`src/rtl/matrix_pkg.sv`:
```
// Shared constants, state type and word builder for the MAX7219 matrix sequencer.
// MATRIX_SEQ_DISPTEST_EN selects the 6-word init sequence with a display-test flash.
package matrix_pkg;

    localparam logic [3:0] REG_NOOP      = 4'h0;
    localparam logic [3:0] REG_DIGIT0    = 4'h1;
    localparam logic [3:0] REG_DECODE    = 4'h9;
    localparam logic [3:0] REG_INTENSITY = 4'hA;
    localparam logic [3:0] REG_SCANLIMIT = 4'hB;
    localparam logic [3:0] REG_SHUTDOWN  = 4'hC;
    localparam logic [3:0] REG_DISPTEST  = 4'hF;

`ifdef MATRIX_SEQ_DISPTEST_EN
    localparam int INIT_WORDS = 6;
`else
    localparam int INIT_WORDS = 5;
`endif

    typedef enum logic [2:0] {
        S_IDLE,
        S_INIT,
        S_ROWS,
        S_SEND,
        S_WAIT,
        S_HOLD
    } state_t;

    function automatic logic [15:0] make_word(input logic [3:0] addr, input logic [7:0] data);
        return {4'h0, addr, data};
    endfunction

endpackage

```
`src/rtl/matrix_framebuf.sv`:
```
// 8x8 pixel framebuffer with per-row dirty bits.
// A write always marks its row dirty; a write in the same cycle as a clear keeps the row dirty.
module matrix_framebuf (
    input  logic            clk,
    input  logic            rst,
    input  logic            we,
    input  logic [2:0]      waddr,
    input  logic [7:0]      wdata,
    input  logic            set_all,
    input  logic            clr,
    input  logic [2:0]      clr_addr,
    output logic [7:0][7:0] rows,
    output logic [7:0]      dirty
);

    logic [7:0] dirty_next;

    // NOTE: every always_comb output gets a default first so no path can infer a latch.
    always_comb begin
        dirty_next = dirty;
        if (set_all) dirty_next = '1;
        if (clr)     dirty_next[clr_addr] = 1'b0;
        if (we)      dirty_next[waddr] = 1'b1;
    end

    // NOTE: sequential state uses non-blocking assignment only, so all registers update together.
    always_ff @(posedge clk or posedge rst) begin
        if (rst) begin
            // NOTE: the pixel store is reset because a blank display is the defined start state.
            rows  <= '0;
            dirty <= '0;
        end else begin
            if (we) rows[waddr] <= wdata;
            dirty <= dirty_next;
        end
    end

endmodule

```
`src/rtl/matrix_sequencer.sv`:
```
// MAX7219 sequencer: init words, then dirty rows, then periodic full refresh, over valid/ready/done.
// Define MATRIX_SEQ_DISPTEST_EN to flash display-test (all LEDs) once per init.
module matrix_sequencer
    import matrix_pkg::*;
#(
    parameter int unsigned REFRESH_CYCLES = 600000,
    parameter int unsigned SCAN_LIMIT     = 7,
    parameter int unsigned INTENSITY      = 8
) (
    input  logic        clk_in,
    input  logic        reset_in,
    input  logic        row_we_in,
    input  logic [2:0]  row_addr_in,
    input  logic [7:0]  row_data_in,
    output logic [15:0] word_out,
    output logic        word_valid_out,
    input  logic        word_ready_in,
    input  logic        word_done_in,
    output logic        busy_out,
    output logic        init_done_out
);

    localparam int CNT_W = (REFRESH_CYCLES > 1) ? $clog2(REFRESH_CYCLES) : 1;
    localparam logic [CNT_W-1:0] CNT_LAST = CNT_W'(REFRESH_CYCLES - 1);

    state_t           state, state_next;
    logic [3:0]       idx, idx_next;        // init word k, or lowest row still to scan (8 = done)
    logic             in_init, in_init_next;
    logic             init_done, init_done_next;
    logic [15:0]      word, word_next;
    logic [CNT_W-1:0] cnt, cnt_next;

    logic [7:0][7:0]  rows;
    logic [7:0]       dirty;
    logic             fb_set_all, fb_clr;
    logic             found;
    logic [2:0]       found_row;
    logic [15:0]      init_word;

    matrix_framebuf u_framebuf (
        .clk      (clk_in),
        .rst      (reset_in),
        .we       (row_we_in),
        .waddr    (row_addr_in),
        .wdata    (row_data_in),
        .set_all  (fb_set_all),
        .clr      (fb_clr),
        .clr_addr (found_row),
        .rows     (rows),
        .dirty    (dirty)
    );

    // Lowest dirty row at or above idx; descending loop so the lowest match is written last.
    always_comb begin
        found     = 1'b0;
        found_row = '0;
        for (int r = 7; r >= 0; r--) begin
            if (dirty[r] && (4'(r) >= idx)) begin
                found     = 1'b1;
                found_row = 3'(r);
            end
        end
    end

    always_comb begin
        init_word = make_word(REG_NOOP, 8'h00);
        case (idx)
`ifdef MATRIX_SEQ_DISPTEST_EN
            4'd0: init_word = make_word(REG_SHUTDOWN,  8'h01);
            4'd1: init_word = make_word(REG_DISPTEST,  8'h01);
            4'd2: init_word = make_word(REG_DISPTEST,  8'h00);
            4'd3: init_word = make_word(REG_DECODE,    8'h00);
            4'd4: init_word = make_word(REG_SCANLIMIT, 8'(SCAN_LIMIT));
            4'd5: init_word = make_word(REG_INTENSITY, 8'(INTENSITY));
`else
            4'd0: init_word = make_word(REG_SHUTDOWN,  8'h01);
            4'd1: init_word = make_word(REG_DISPTEST,  8'h00);
            4'd2: init_word = make_word(REG_DECODE,    8'h00);
            4'd3: init_word = make_word(REG_SCANLIMIT, 8'(SCAN_LIMIT));
            4'd4: init_word = make_word(REG_INTENSITY, 8'(INTENSITY));
`endif
            default: ;
        endcase
    end

    always_comb begin
        state_next     = state;
        idx_next       = idx;
        in_init_next   = in_init;
        init_done_next = init_done;
        word_next      = word;
        cnt_next       = '0;
        fb_set_all     = 1'b0;
        fb_clr         = 1'b0;
        case (state)
            S_IDLE: begin
                idx_next     = '0;
                in_init_next = 1'b1;
                fb_set_all   = 1'b1;
                state_next   = S_INIT;
            end
            S_INIT: begin
                word_next  = init_word;
                state_next = S_SEND;
            end
            S_ROWS: begin
                if (found) begin
                    word_next  = make_word(REG_DIGIT0 + {1'b0, found_row}, rows[found_row]);
                    fb_clr     = 1'b1;
                    idx_next   = {1'b0, found_row};
                    state_next = S_SEND;
                end else begin
                    state_next = S_HOLD;
                end
            end
            S_SEND: begin
                if (word_ready_in) state_next = S_WAIT;
            end
            S_WAIT: begin
                if (word_done_in) begin
                    idx_next = idx + 4'd1;
                    if (!in_init) begin
                        state_next = S_ROWS;
                    end else if (idx == 4'(INIT_WORDS - 1)) begin
                        idx_next       = '0;
                        in_init_next   = 1'b0;
                        init_done_next = 1'b1;
                        state_next     = S_ROWS;
                    end else begin
                        state_next = S_INIT;
                    end
                end
            end
            S_HOLD: begin
                // A pending row always beats refresh expiry.
                if (|dirty) begin
                    idx_next   = '0;
                    state_next = S_ROWS;
                end else if (cnt == CNT_LAST) begin
                    state_next = S_IDLE;
                end else begin
                    cnt_next = cnt + 1'b1;
                end
            end
            default: state_next = S_IDLE;
        endcase
    end

    always_ff @(posedge clk_in or posedge reset_in) begin
        if (reset_in) begin
            state     <= S_IDLE;
            idx       <= '0;
            in_init   <= 1'b1;
            init_done <= 1'b0;
            word      <= '0;
            cnt       <= '0;
        end else begin
            state     <= state_next;
            idx       <= idx_next;
            in_init   <= in_init_next;
            init_done <= init_done_next;
            word      <= word_next;
            cnt       <= cnt_next;
        end
    end

    assign word_out       = word;
    assign word_valid_out = (state == S_SEND);
    assign busy_out       = !((state == S_IDLE) || (state == S_HOLD));
    assign init_done_out  = init_done;

endmodule

```
`config.mk`:
```
export PLATFORM = asap7
export DESIGN_NAME = matrix_sequencer
export DESIGN_NICKNAME = d
export VERILOG_FILES = /design/src/rtl/matrix_pkg.sv /design/src/rtl/matrix_framebuf.sv /design/src/rtl/matrix_sequencer.sv
export SDC_FILE = /design/constraint.sdc
export NUM_CORES = 1
export LEC_CHECK = 0
export ABC_CLOCK_PERIOD_IN_PS = 380
export BUFFER_PORTS_ARGS = -buffer_cell BUFx2_ASAP7_75t_R
export CORE_ASPECT_RATIO = 0.6
export CORE_MARGIN = 2.5
export CORE_UTILIZATION = 56
export CORNER = TC
export DETAILED_ROUTE_END_ITERATION = 16
export GPL_TIMING_DRIVEN = 0
export PLACE_DENSITY_LB_ADDON = 0.12
export SYNTH_ARGS = -nofsm -noshare
export SYNTH_HDL_FRONTEND = slang
export SYNTH_SLANG_ARGS = --single-unit
```
`constraint.sdc`:
```
# times in ps, capacitances in fF
create_clock -name clk_in -period 380 [get_ports clk_in]
set_input_delay 0 -clock clk_in [delete_from_list [all_inputs] [get_ports clk_in]]
set_output_delay 0 -clock clk_in [all_outputs]
set_load 3 [all_outputs]
```
; ---- Yosys cells after proc, flatten, opt, wreduce, memory -nomap -nowiden
; Index checks and enable logic that the tools add are counted.
; Widths: inputs -> output; s select.
[totals]
ff_bits = 117
in_bits = 16
out_inout_bits = 19
wordCells = 126
[classes]
add_sub_neg = 3
n_lt_le_gt_ge = 12
n_eq_ne = 15
muxes = 55
n_bitwise = 3
n_reduce_logical = 23
[ops]
columns = operator, count
row1 = $bwmux 64, 1
row2 = $mux 20, 3
row3 = $pmux 12 s5, 1
row4 = $mux 8, 5
row5 = $mux 3, 13
row6 = $pmux 16 s2, 1
row7 = $bmux 8 s3, 1
row8 = $demux 8 s3, 1
row9 = $add 20x1->20 const B, 1
row10 = $eq 20x20->1 const B, 1
row11 = $mux 4, 5
row12 = $pmux 3 s6, 1
row13 = $ge 3x4->1 const A, 4
row14 = $mux 1, 16
row15 = $mux 16, 1
row16 = $pmux 4 s4, 1
row17 = $logic_and 1x1->1, 10
row18 = $and 8x8->8, 1
row19 = $eq 4x2->1 const B, 2
row20 = $ge 1x4->1 const A, 2
row21 = $ge 2x4->1 const A, 2
row22 = $lt 3x4->1 const B, 2
row23 = $not 8->8, 1
row24 = $or 8x8->8, 1
row25 = other kinds (24), 34

; ---- Depth between registers and ports, before layout
; Gate-level depths: netlist of run 1.
[logic_depth]
ltp_word = 19
ltp_mapped = 10
ltp_nobuf = 7

; ---- By module
; Synthesis of run 1 repeated with hierarchy kept, for this count alone.
[hier_totals]
hier_cells = 707
area_unflattened_um2 = 96.607
[modules_own_cells]
columns = module, n_inst, cells_each, area_each_um2, seq_area_each_um2
row1 = matrix_framebuf, 1, 343, 50.024, 27.294
row2 = matrix_sequencer, 1, 364, 46.583, 15.542

; ---- Worst setup path after synthesis of run 1
; No wires, ideal clock.
[synth_path]
path_kind = register -> register
startpoint = register cnt[0]
endpoint = register cnt[18]
setup_time_ps = 18.8
arrival_ps = 378.9
required_time_ps = 361.2
path_slack_ps = -17.7
path_stages_with_launch = 8
n_path_buf = 0
period_less_slack_ps = 397.7
path_cell_list = DFFASRHQNx1 > OR5x1 > OR5x1 > OR4x1 > OR4x1 > OR2x2 > XOR2x2 > AND2x2
[synth_via]
elab_chain_cells = 4
word_cells_on_any_way = 5
cone_classes = add/sub (1) / eq/ne (1) / mux (3)
[synth_lines]
columns = element, line
row1 = "start, declared", matrix_sequencer.sv:31  ; logic [CNT_W-1:0] cnt, cnt_next;
row2 = "start signal, assigned", matrix_sequencer.sv:163  ; cnt <= cnt_next;
row3 = $add 20x1->20 or $eq 20x20->1 (tied branches), "matrix_sequencer.sv:142, matrix_sequencer.sv:139"
row4 = $mux 20 *, matrix_sequencer.sv:139  ; end else if (cnt == CNT_LAST) begin
row5 = $mux 20 *, matrix_sequencer.sv:136  ; if (|dirty) begin
row6 = $mux 20 *, matrix_sequencer.sv:95  ; case (state)
row7 = via cnt_next[18], matrix_sequencer.sv:31
; Mark *: on every way through the listed nets, which the timed path passes. The rest lies on a longest branch.
; A chain may end at the register's enable or synchronous reset.

; ---- Worst setup path after layout of run 1
[layout_path]
startpoint = register cnt[3]
endpoint = register cnt[18]
; The elaborated chain is that of the path after synthesis.

==> summary by stage, run 1 <==
Worst hold path
The worst hold path belongs to the class input port to flip-flop. In this run the most critical hold path is launched from row_data_in[7].

Setup path
The data arrival time at the worst-slack endpoint is 439 ps. The standard cell with the maximum stage delay on the critical path is DFFASRHQNx1. STA classifies the critical path endpoint as a flip-flop.

The required time reported for the critical path endpoint is 444 ps. The kind of start point of the critical path is a flip-flop. In this run the critical register-to-register path is launched from cnt[3]$_DFF_PP0_.

The largest fanout on the critical path is 4. The critical path starts at cnt[3]$_DFF_PP0_. The kind of critical path is flip-flop to flip-flop.

The signal on the critical path passes through OR5x1 > OR5x1 > OR4x1 > OR4x1 > OR2x2 > XOR2x2 > AND2x2. In this design, the stage delay of the slowest critical-path cell is 65 ps.

GRT
The wire length of the first global-routing pass is 3.50 mm. The via count of the first global-routing pass came to 6455. Entering global routing, the biggest net connects 47 pins.

The overall track demand over capacity in global routing is 8.25%. The total congestion overflow after global routing is 0.

Routing
In this run the remaining antenna-violating nets after routing total 0. After detailed routing, the total wire length is 2.26 mm. The first-pass detailed-route iteration total is 4. After detailed routing, the M3 layer carries 987 um of wire. For this block, wires on M2 add up to 858 um. Summing over every cut layer, the via total after detailed routing is 7353. In the routed design, unresolved DRC markers number 0. The detail-routed via count per cell is 7.71.

The M4 layer wire length in the routed design is 382 um. Dividing the detail-routed wire length by the instance count gives 2.37 um. In this run, the number of DRC markers left after iteration 0 of detailed routing was 171.

Finish
The net count of the finished layout is 885. The share of cells above drive strength 1 is 38.3%. The end-of-flow core utilization is 71.2%. The layout overhead on the synthesized area is 22.6%.

The number of antenna diodes in the final layout is 0. The filler cells instantiated in the layout total 822.

Floorplanning
The height of the die is 15.0 um. The floorplan step set the die width to 21.7 um. The I/O pin count is 35. For this configuration, the core starts out at a cell density of 58.1%. The core region is 162 um2.

The floorplan step defined a die boundary enclosing 327 um2. The floorplan has 36 rows.

Yosys
Counting every instance in the synthesized netlist gives 634. The proportion of synthesized chip area in sequential cells is 45.5%. The cell area after synthesis is 94.2 um2. Counting flops and latches in the post-synthesis netlist gives 113.

After synthesis, the netlist uses 32 different library cells. The synthesis warning total is 1. The average instance area after synthesis is 0.149 um2.

STA
Headroom to the max-slew limit came out at 50.1%. The worst setup skew after layout is 5.69 ps. Setup violations remaining at the end of the flow were counted as 0.

The number of hold violations in the final report was 0. The maximum clock frequency is 2670 MHz. The final period demand of the worst path is 374 ps.

At the pin with the least slew margin, the transition time is 160 ps. The worst path uses 98.5% of the clock period. The number of max-slew violations in the final report was 0.

CTS
The root buffer cell is BUFx4. TritonCTS built the clock tree. The TritonCTS sink count is 113.

Counting along the longest clock path gives a buffer depth of 2. Clock-pin slew was measured on the worst setup and hold paths at 17 ps. The clock reaches the later pin of the worst-skew pair after 84 ps. Buffers inserted during clock tree synthesis total 17. The H-tree was split into 4 levels.

Pwr
After layout, the design draws a total of 1740 uW. For this design the ratio of total power to cell area is 15100 nW/um2. The leakage power total is 0.0853 uW. The worst IR drop on VDD is 11.0 mV.

Job
The number of violations of the max-capacitance limit is 0.

Status
The flow ran to the end, and the final reports show no timing, DRC or antenna violations.

Placement
Summed over all nets, the half-perimeter wirelength after detailed placement is 1.61 mm. Port buffering added 30 buffers. The congestion estimate from routability-driven global placement came to 0.599.
sequential cells by signal (all words and copies together) (netlist names):
signal / flops
u_framebuf.rows: 64
cnt: 20
word_out: 12
u_framebuf.dirty: 8
idx: 4
state: 3
in_init: 1
init_done_out: 1
repair_timing:
action	in CTS	in global routing
setup buffers	13	5
resized for setup	18	9
hold buffers	52	0
hold endpoints to repair	138	0
endpoints found under the setup margin	19	17
pin swaps	5	1
routing by layer:
layer  vias up  GRT usage [%]  share of wire, %
M7           -              0                 0
M6           0              0             0.044
M5           2           1.48               1.5
M4          44           3.42                17
M3         644           14.3                44
M2        4068           21.3                38
M1        2595              -                 -
cells in the final DEF (no fill, tap or decap), types with 11 or more instances in the layout:
cell / instances
OAI21x1: 11
OA21x2: 79
BUFx2: 113
TIEHIx1: 113
AND2x2: 19
AO21x1: 25
BUFx10: 16
AND3x1: 33
AOI211x1: 13
OA211x2: 22
INVx1: 33
OR3x1: 25
NAND2x1: 109
AO221x1: 12
DFFASRHQNx1: 113
BUFx3: 27
final timing paths:
path	end	slack, ps	cells past startpoint
worst max-delay path	cnt[18]$_DFF_PP0_	6	7
worst min-delay path	u_framebuf.rows[31]$_DFFE_PP0P_	3	5
worst max register to register	cnt[18]$_DFF_PP0_	6	7
worst min register to register	init_done_out$_DFFE_PP0P_	57	1
max in group asynchronous	in_init$_DFFE_PP1P_	253	7
min in group asynchronous	u_framebuf.rows[8]$_DFFE_PP0P_	4	7
power breakdown:
| part | leakage, uW | total, uW | internal, uW | switching, uW |
|---|---|---|---|---|
| combinational | 0.0581 | 906 | 422 | 484 |
| clock | 0.00681 | 386 | 211 | 174 |
| sequential | 0.0204 | 449 | 397 | 52.9 |
cells by family (layout without fill, tap and decap cells):
| kind of cell | Yosys count | after routing | synth area share, % |
|---|---|---|---|
| xor gates and xnor gates | 5 | 5 | 0.851 |
| other | 2 | 117 | 0.0928 |
| buffers and inverters | 81 | 214 | 5.12 |
| DFF | 113 | 113 | 45.5 |
| AOI/OAI and AO/OA | 202 | 202 | 26.2 |
| and+or+nand+nor | 231 | 231 | 22.3 |
metrics by stage:
stage	setup WS, ps	setup TNS, ps	hold WS [ps]	std cells	instance area [um2]
6_report	5.71	0	2.60	954	116
3_5_place_dp	-53.0	-592	28.4	853	104
5_1_grt	-0.957	-0.957	1.51	954	116
2_1_floorplan	-17.7	-22.7	10.7	749	99.3
4_1_cts	-0.829	-0.829	1.61	949	115
3_3_place_gp	-47.4	-496	29.7	851	104
Yosys cell counts (all sizes together):
cell         n  area [um2]
OR4          6       0.612
NAND2      110        9.62
XNOR2        3       0.481
AND5         3       0.350
OR3         25        2.19
NOR3         5       0.802
BUF         44        3.21
OA211       22        2.57
AO22         3       0.394
AOI211      13        2.27
AO32         8       0.933
XOR2         2       0.321
OA21        79        8.06
NOR2         9       0.787
OR2          8       0.700
AO21        28        2.45
DFFASRHQN  113        42.8
AOI221       2       0.408
TIELO        1      0.0437
OAI21       11        1.28
AO211       10        2.33
NAND3        1       0.160
OA22         2       0.292
AND4         7       0.714
INV         37        1.62
TIEHI        1      0.0437
OR5          4       0.467
AND2        20        1.75
OA31         5        1.09
AO221       12        1.75
AOI21        7       0.816
AND3        33        2.89
worst max-delay path: cells and delay by family (launching register included):
family | cells | cell delay, ps
xor gates and xnor gates | 1 | 35
DFF | 1 | 65
and+or+nand+nor | 6 | 254
cell type report:
type / instances / area (um2) / area share (%)
Sequential cell: 113 / 42.8 / 37.1
Timing Repair Buffer: 102 / 8.31 / 7.19
Tie cell: 117 / 5.12 / 4.43
Clock buffer: 18 / 3.54 / 3.07
Tap cell: 72 / 2.10 / 1.82
Clock inverter: 14 / 1.71 / 1.48
Buffer: 43 / 3.46 / 2.99
Inverter: 37 / 1.69 / 1.46
Multi-Input combinational cell: 438 / 46.8 / 40.5
Note: power is estimated with default switching activity, not from simulation.
==> run 2, diff against run 1 <==
- CORE_UTILIZATION: 56 -> 35
- SYNTH_HIERARCHICAL: not set -> 1
- SYNTH_MINIMUM_KEEP_SIZE: not set -> 0
==> summary by stage, run 2 <==
Status
The flow ran to the end, and the final reports show no timing, DRC or antenna violations.

CTS
The clock latency at the later pin of the worst-skew pair is 79 ps. Buffers inserted during clock tree synthesis total 17. Clock-pin slew was measured on the worst setup and hold paths at 12 ps.

The clock passes through at most 2 buffers. The number of H-tree branching levels is 4. The TritonCTS sink count is 113.

Clock tree synthesis selected as its root buffer the cell BUFx8. The TritonCTS clock tree is built.

STA
The final period demand of the worst path is 374 ps. The worst pin sits at a relative slew slack of 76.2%. The number of max-slew violations in the final report is 0. Derived from the worst setup path, the maximum achievable clock frequency is 2680 MHz. The final count of negative-setup-slack endpoints is 0.

The final cycle utilization of the critical path is 98.3%. The number of hold violations in the final report came to 0. The slew of the pin with the lowest slew margin is 76.0 ps. The tightest hold path in the finished design has a slack of 4.89 ps. The clock arrives with 5.88 ps of skew.

Pwr
Across the VDD grid, the largest voltage drop is 5.98 mV. The clock share of power is 28.5%. In this run, the combinational gates consume 49.3% of the power. Summed over all nets, the switching power comes to 698 uW. For this design the static power due to leakage is 0.0949 uW. In this run, flip-flops and latches consume 22.1% of the power. The internal power summed over all cells is 1250 uW. In this run the power density over the cells is 16100 nW/um2.

The proportion of total power due to net switching is 35.9%.

Setup path
The most repeated library cell on the critical path is OR4x1. The critical path is of the flip-flop to flip-flop type. The worst setup path startpoint is cnt[2]$_DFF_PP0_. The largest single stage delay on the critical path is 63 ps. The standard cell with the maximum stage delay on the critical path is OR5x1.

The critical path crosses 7 cells after its start point. The worst register-to-register path begins at cnt[2]$_DFF_PP0_. The number of buffers and inverters on the critical path is 0. The largest delay contributor family on the critical path is simple AND/OR/NAND/NOR gates. At the worst endpoint, the required time is 438 ps. The most critical setup path has its endpoint at cnt[19]$_DFF_PP0_.

Of all nets on the critical path, the largest fanout is 4. Data on the critical path arrives at its endpoint at 431 ps. The count of cells along the worst register-to-register path is 7. The worst setup path is launched from a flip-flop.

The worst register-to-register path ends at cnt[19]$_DFF_PP0_. Walking the worst path, the cells encountered are OR5x1 > OR4x1 > OR4x1 > OR4x1 > OR3x1 > XOR2x2 > AND2x4. The register-to-register path setup slack is 6 ps. The kind of end point of the critical path is a flip-flop.

Yosys
In the post-synthesis netlist, the biggest area contributors are DFFASRHQNx1 44%, OA21x2 10%, INVx1 5.2%, OR4x1 5.0%, OR3x1 3.4%. After synthesis, flip-flops and latches occupy 44.3% of the total area. The cell area after synthesis is 96.6 um2. Averaged over all synthesized cells, the footprint is 0.137 um2. Ranked by instance count, the synthesized netlist is headed by 114 x INVx1, 113 x DFFASRHQNx1, 99 x OA21x2. Synthesis produced a netlist whose cell count is 707.

The netlist uses 38 different library cells. The dominant cell type by area after synthesis is DFFASRHQNx1. For this run, the leading register cell type out of synthesis is DFFASRHQNx1. The most common cell in the netlist is INVx1. For this run, the number of Yosys warnings is 33. After synthesis, the share of flip-flops with an asynchronous set or reset is 100%. In this run, synthesis produced a sequential element count of 113. The area fraction of the dominant cell type after synthesis is 44.3%.

Floorplanning
The die footprint is 473 um2. The floorplan has 46 rows. Once the floorplan was initialized, standard cells occupied 36.4% of the core.

The width of the chip is 26.4 um. The core region is 266 um2. The height of the die is 17.9 um. The I/O pin count is 35.

Routing
After the first detailed-routing iteration, the DRC count stood at 376. The post-route DRC violation count is 0. The detail-routed via count per cell is 7.56. The number of nets still failing antenna checks after routing is 0. The average wire per standard cell is 2.57 um.

The total wire length after detailed routing is 2.70 mm. Across all layers, the routed design uses 7926 vias. Before antenna repair, the detailed router went through 4 iterations.

Placement
The HPWL reported at the end of detailed placement is 1.93 mm. Routability-driven placement finished with a final weighted congestion of 0.589. In this run the cell area measured after placement is 107 um2. The placed instance count is 944.

Input and output buffers added on the ports amount to 28.

Finish
Relative to the synthesized area, the layout overhead comes to 25.2%. The sequential standard cell area is 42.8 um2. The final layout contains 960 nets. The number of flip-flops under the largest register name is 64. The register containing the most flip-flops in the final layout is u_framebuf/rows. The number of diodes is 0.

The top cell types in the final layout, fill and taps aside, are 113 x DFFASRHQNx1, 113 x TIEHIx1, 111 x BUFx2. Summing all non-filler instances in the final layout gives an area of 121 um2. The share of cells above drive strength 1 is 39.7%.

The finished layout holds 1049 standard cells, fillers aside. Fill cells in the final layout number 1329. The area taken by multi-input logic gates is 44.3 um2.

Job
The tool flagged a number of max-cap violations equal to 0.

GRT
Entering global routing, the biggest net connects 31 pins. Global routing finished with a remaining overflow of 0. The wire length of the first global-routing pass is 3.93 mm. The via count of the first global-routing pass is 6779.

For this run, the total global-route usage over all layers was measured as 6.69%.

Worst hold path
The cell depth of the worst min-delay path is 5. The tightest min-delay check is of the input port to flip-flop type.
==> run 2: cell count changes after synthesis, sizes merged, moves of 9 or more <==
cell / before / now
OR2: 8 / 17
OR4: 6 / 47
OR3: 25 / 37
AND3: 33 / 22
NAND2: 110 / 28
BUF: 44 / 53
OA21: 79 / 99
INV: 37 / 115
OR5: 4 / 20
AOI211: 13 / 1
==> run 2: worst min-delay path by stage <==
stage	slack [ps]	from	end
final	5	row_we_in	u_framebuf/dirty[4]$_DFF_PP0_
after global routing	5	row_we_in	u_framebuf/dirty[4]$_DFF_PP0_
after CTS	3	row_we_in	u_framebuf/dirty[4]$_DFF_PP0_
after detailed placement	21	reset_in	cnt[14]$_DFF_PP0_
after global placement	40	word_done_in	state[0]$_DFFE_PP0P_
after floorplan	20	word_done_in	state[0]$_DFFE_PP0P_
==> run 2: kinds of logic (layout without fill, tap and decap cells) <==
logic type / Yosys count / after routing / synth area share (%)
AND/OR/NAND/NOR: 215 / 215 / 21.1
AO/OA/AOI/OAI: 200 / 200 / 23.2
buffers and inverters: 168 / 304 / 9.90
flip-flops: 113 / 113 / 44.3
XOR/XNOR: 8 / 8 / 1.33
other: 3 / 117 / 0.136
==> run 2: what timing repair did <==
| action | in CTS | in global routing |
|---|---|---|
| endpoints found under the setup margin | 18 | 20 |
| setup buffers | 10 | 11 |
| pin swaps | 6 | 3 |
| hold buffers | 53 | 0 |
| hold endpoints to repair | 159 | 0 |
| cloned | 0 | 1 |
| resized for setup | 18 | 12 |
==> run 2: worst reg2reg max path: stages, from the launching register on <==
cell         delay [ps]
DFFASRHQNx1          61
OR5x1                63
OR4x1                53
OR4x1                45
OR4x1                43
OR3x1                35
XOR2x2               36
AND2x4               18
==> run 2: power by group through the flow <==
| stage | registers [uW] | clock network (uW) | logic [uW] |
|---|---|---|---|
| floorplan | 433 | 0 | 694 |
| CTS | 430 | 559 | 920 |
| detailed placement | 436 | 0 | 861 |
| finish | 430 | 554 | 959 |
| global route | 434 | 572 | 999 |
| global placement | 437 | 0 | 854 |
==> run 2: area by class of cell <==
class	instances	share of cell area [%]
plain buffers	51	4.01
clock buffers	30	5.89
clock inverters	2	0.121
inverters	115	4.22
multi-input cells	423	36.6
flip-flops and latches	113	35.4
well taps	92	2.22
tie cells	117	4.23
repair buffers	106	7.27
==> run 2: stage by stage <==
| stage | setup WS, ps | total power (uW) | utilization [%] | TNS (ps) |
|---|---|---|---|---|
| final | 6.44 | 1940 | 45.5 | 0 |
| after global routing | -0.950 | 2000 | 45.5 | -0.950 |
| after CTS | -0.349 | 1910 | 45.1 | -0.349 |
| after global placement | -37.8 | 1290 | 40.0 | -263 |
| after floorplan | -20.1 | 1130 | - | -20.1 |
| after detailed placement | -41.7 | 1300 | 40.4 | -306 |
==> run 2: metal layers <==
layer / GRT usage, % / up-vias / routed length, um / part of all wire, %
M1: - / 2834 / - / -
M2: 17.4 / 4489 / 1190 / 44
M3: 10.8 / 542 / 1110 / 41
M4: 3.47 / 59 / 337 / 13
M5: 1.27 / 2 / 56 / 2.1
M6: 0 / 0 / 2 / 0.074
M7: 0 / - / 0 / 0
==> run 3, diff against run 2 <==
- ABC_CLOCK_PERIOD_IN_PS: 380 -> 395
- CELL_PAD_IN_SITES_DETAIL_PLACEMENT: not set -> 2
- CELL_PAD_IN_SITES_GLOBAL_PLACEMENT: not set -> 2
- clock period: 380 -> 395 ps (I/O delays scaled with it)
==> summary by stage, run 3 (same netlist as run 2, synthesis figures left out) <==
GRT
The layer flagged by global routing as most heavily used is M2. The overall track demand over capacity in global routing is 7.41%. The M2 track demand over resource is 19.2%. Entering global routing, the biggest net connects 31 pins. Global routing used 3.15% of the available M4 tracks. The global-route track usage on M3 is 12.5%.

The first global-routing pass estimated 4.35 mm of wire. Summed over all layers, the global routing overflow is 0. The via count of the first global-routing pass is 7153.

STA
The final count of negative-setup-slack endpoints is 0. The number of hold violations in the final report is 0. The tightest hold margin is 3.37 ps. The final critical path takes up 97.9% of the cycle. The setup TNS after final layout is 0 ps. The final period demand of the worst path is 387 ps.

At the pin with the least slew margin, the transition time is 108 ps. The number of max-slew violations in the final report was 0. The maximum clock frequency is 2590 MHz. The worst setup skew after layout is 8.13 ps.

Setup repair after global routing left no endpoint under its margin. The relative slew slack is 66.3%.

Pwr
The ratio of total power to cell area is 15600 nW/um2. The worst IR drop on VDD is 7.25 mV. The analysis attributes to cell leakage a power of 0.0923 uW.

Routing
The first routing iteration left 187 violations. Summed over all nets, wire length on M3 after detailed routing comes to 1.26 mm. The M4 layer wire length in the routed design is 311 um. The first-pass detailed-route iteration total is 6. The total wire length after detailed routing is 2.99 mm. The total number of vias is 7997. The total routed wire length on the M2 layer is 1.37 mm. In this run the remaining antenna-violating nets after routing total 0.

For this run, design rule violations remaining after detail routing come to 0. The average wire per standard cell is 2.89 um. After detailed routing, the number of vias per cell comes to 7.74.

Floorplanning
35 I/O pins were placed. Measured along the y axis, the die boundary spans 17.9 um. Row generation in the floorplan step produced 46 rows. Once the floorplan was initialized, standard cells occupied 36.4% of the core. The floorplan core area is 266 um2. The die footprint is 473 um2. The width of the chip is 26.4 um.

Status
The run finished with clean final reports.

Finish
Cells fill 45.0% of the core in the end. Cells with a size suffix above 1 make up 38.6% of the layout. Summing all flip-flop and latch instances after layout gives 42.8 um2. After routing the design area is 119 um2. The number of flip-flops under the largest register name is 64. The net count of the finished layout is 945. After filler insertion, the fill cell instance count of the layout stands at 1662. u_framebuf/rows holds more flip-flops than any other register. In the layout the commonest cells are 113 x DFFASRHQNx1, 113 x TIEHIx1, 110 x INVx1. The number of diodes is 0.

Summing all multi-input logic gate instances after layout gives 44.4 um2. The count of cells in the finished layout, fillers not included, comes to 1033. Compared with the post-synthesis result, the final layout area differs by 23.6%.

Setup path
The kind of start point of the critical path is a flip-flop. The largest single stage delay on the critical path is 53 ps. For the worst setup path, the data arrival time is 444 ps. Walking the worst path, the cells encountered are BUFx2 > BUFx2 > AO221x2 > OA21x2 > NOR2x2 > BUFx4f > OA211x2 > OA21x2 > OA31x2. STA classifies the critical path endpoint as a flip-flop. For the worst setup path, the data required time is 452 ps. The standard cell with the maximum stage delay on the critical path is DFFASRHQNx1. The worst setup path is of the flip-flop to flip-flop kind. Along the worst path, the maximum fanout reaches 10.

Placement
The HPWL reported at the end of detailed placement is 2.15 mm. Counting tap cells, the placed design contains a total of 944 instances. The count of buffers from port buffering is 28. Summing all placed instances gives a cell area of 107 um2. The final RePlAce weighted congestion is 0.587.

CTS
The TritonCTS sink count is 113. The root buffer cell is BUFx8. The number of H-tree branching levels is 4. TritonCTS built the clock tree. The clock passes through at most 2 buffers. The number of clock buffers inserted by TritonCTS is 17. The clock reaches the later pin of the worst-skew pair after 82 ps. The CTS clock-pin slew for the worst setup and hold paths is 12 ps.

Worst hold path
The worst min-delay path category is input port to flip-flop.

Job
The number of violations of the max-capacitance limit is 0.
run 3: metrics by stage:
step	power (uW)	worst slack, ps
2_1_floorplan	1080	-5.09
3_3_place_gp	1250	-23.8
3_5_place_dp	1260	-31.5
4_1_cts	1820	0.262
5_1_grt	1920	0.394
6_report	1860	8.37
run 3: cell type report:
class,instances,share of cell area (%)
Clock inverter,7,0.464
Inverter,115,4.27
Buffer,53,4.08
Sequential cell,113,35.9
Tap cell,92,2.25
Clock buffer,24,5.46
Multi-Input combinational cell,424,37.2
Timing Repair Buffer,88,6.14
Tie cell,117,4.28
run 3: repair_timing:
item / CTS / global route
hold endpoints to repair: 152 / 1
gates cloned: 0 / 2
resized for setup: 7 / 16
endpoints found under the setup margin: 14 / 17
hold buffers: 43 / 1
setup buffers: 5 / 7
pin swaps: 3 / 3
run 3: path summary, 6_finish.rpt:
path	cells past startpoint	slack, ps	startpoint	end
max	9	8	idx[2]$_DFFE_PP0P_	word_out[2]$_DFFE_PP0P_
min	5	3	row_addr_in[1]	u_framebuf/dirty[5]$_DFF_PP0_
max reg2reg	9	8	idx[2]$_DFFE_PP0P_	word_out[2]$_DFFE_PP0P_
min reg2reg	1	56	init_done_out$_DFFE_PP0P_	init_done_out$_DFFE_PP0P_
max in group asynchronous	8	254	reset_in	u_framebuf/rows[29]$_DFFE_PP0P_
min in group asynchronous	6	13	reset_in	u_framebuf/rows[12]$_DFFE_PP0P_
run 3: worst max-delay path, delay by kind of cell, from the launching register on:
kind            cells  cell delay (ps)
compound gates      5              179
flops               1               53
simple gates        1               23
buf+inv             3              101
run 3: layer usage:
metal,part of all wire (%),up-vias
M1,-,2805
M2,46,4701
M3,42,445
M4,10,46
M5,1.8,0
M6,0,0
M7,0,-
run 3: report_power, final:
group | internal (uW) | switching, uW | total, uW
registers | 388 | 26.0 | 414
logic | 426 | 497 | 924
clock network | 351 | 172 | 524
total | 1170 | 696 | 1860
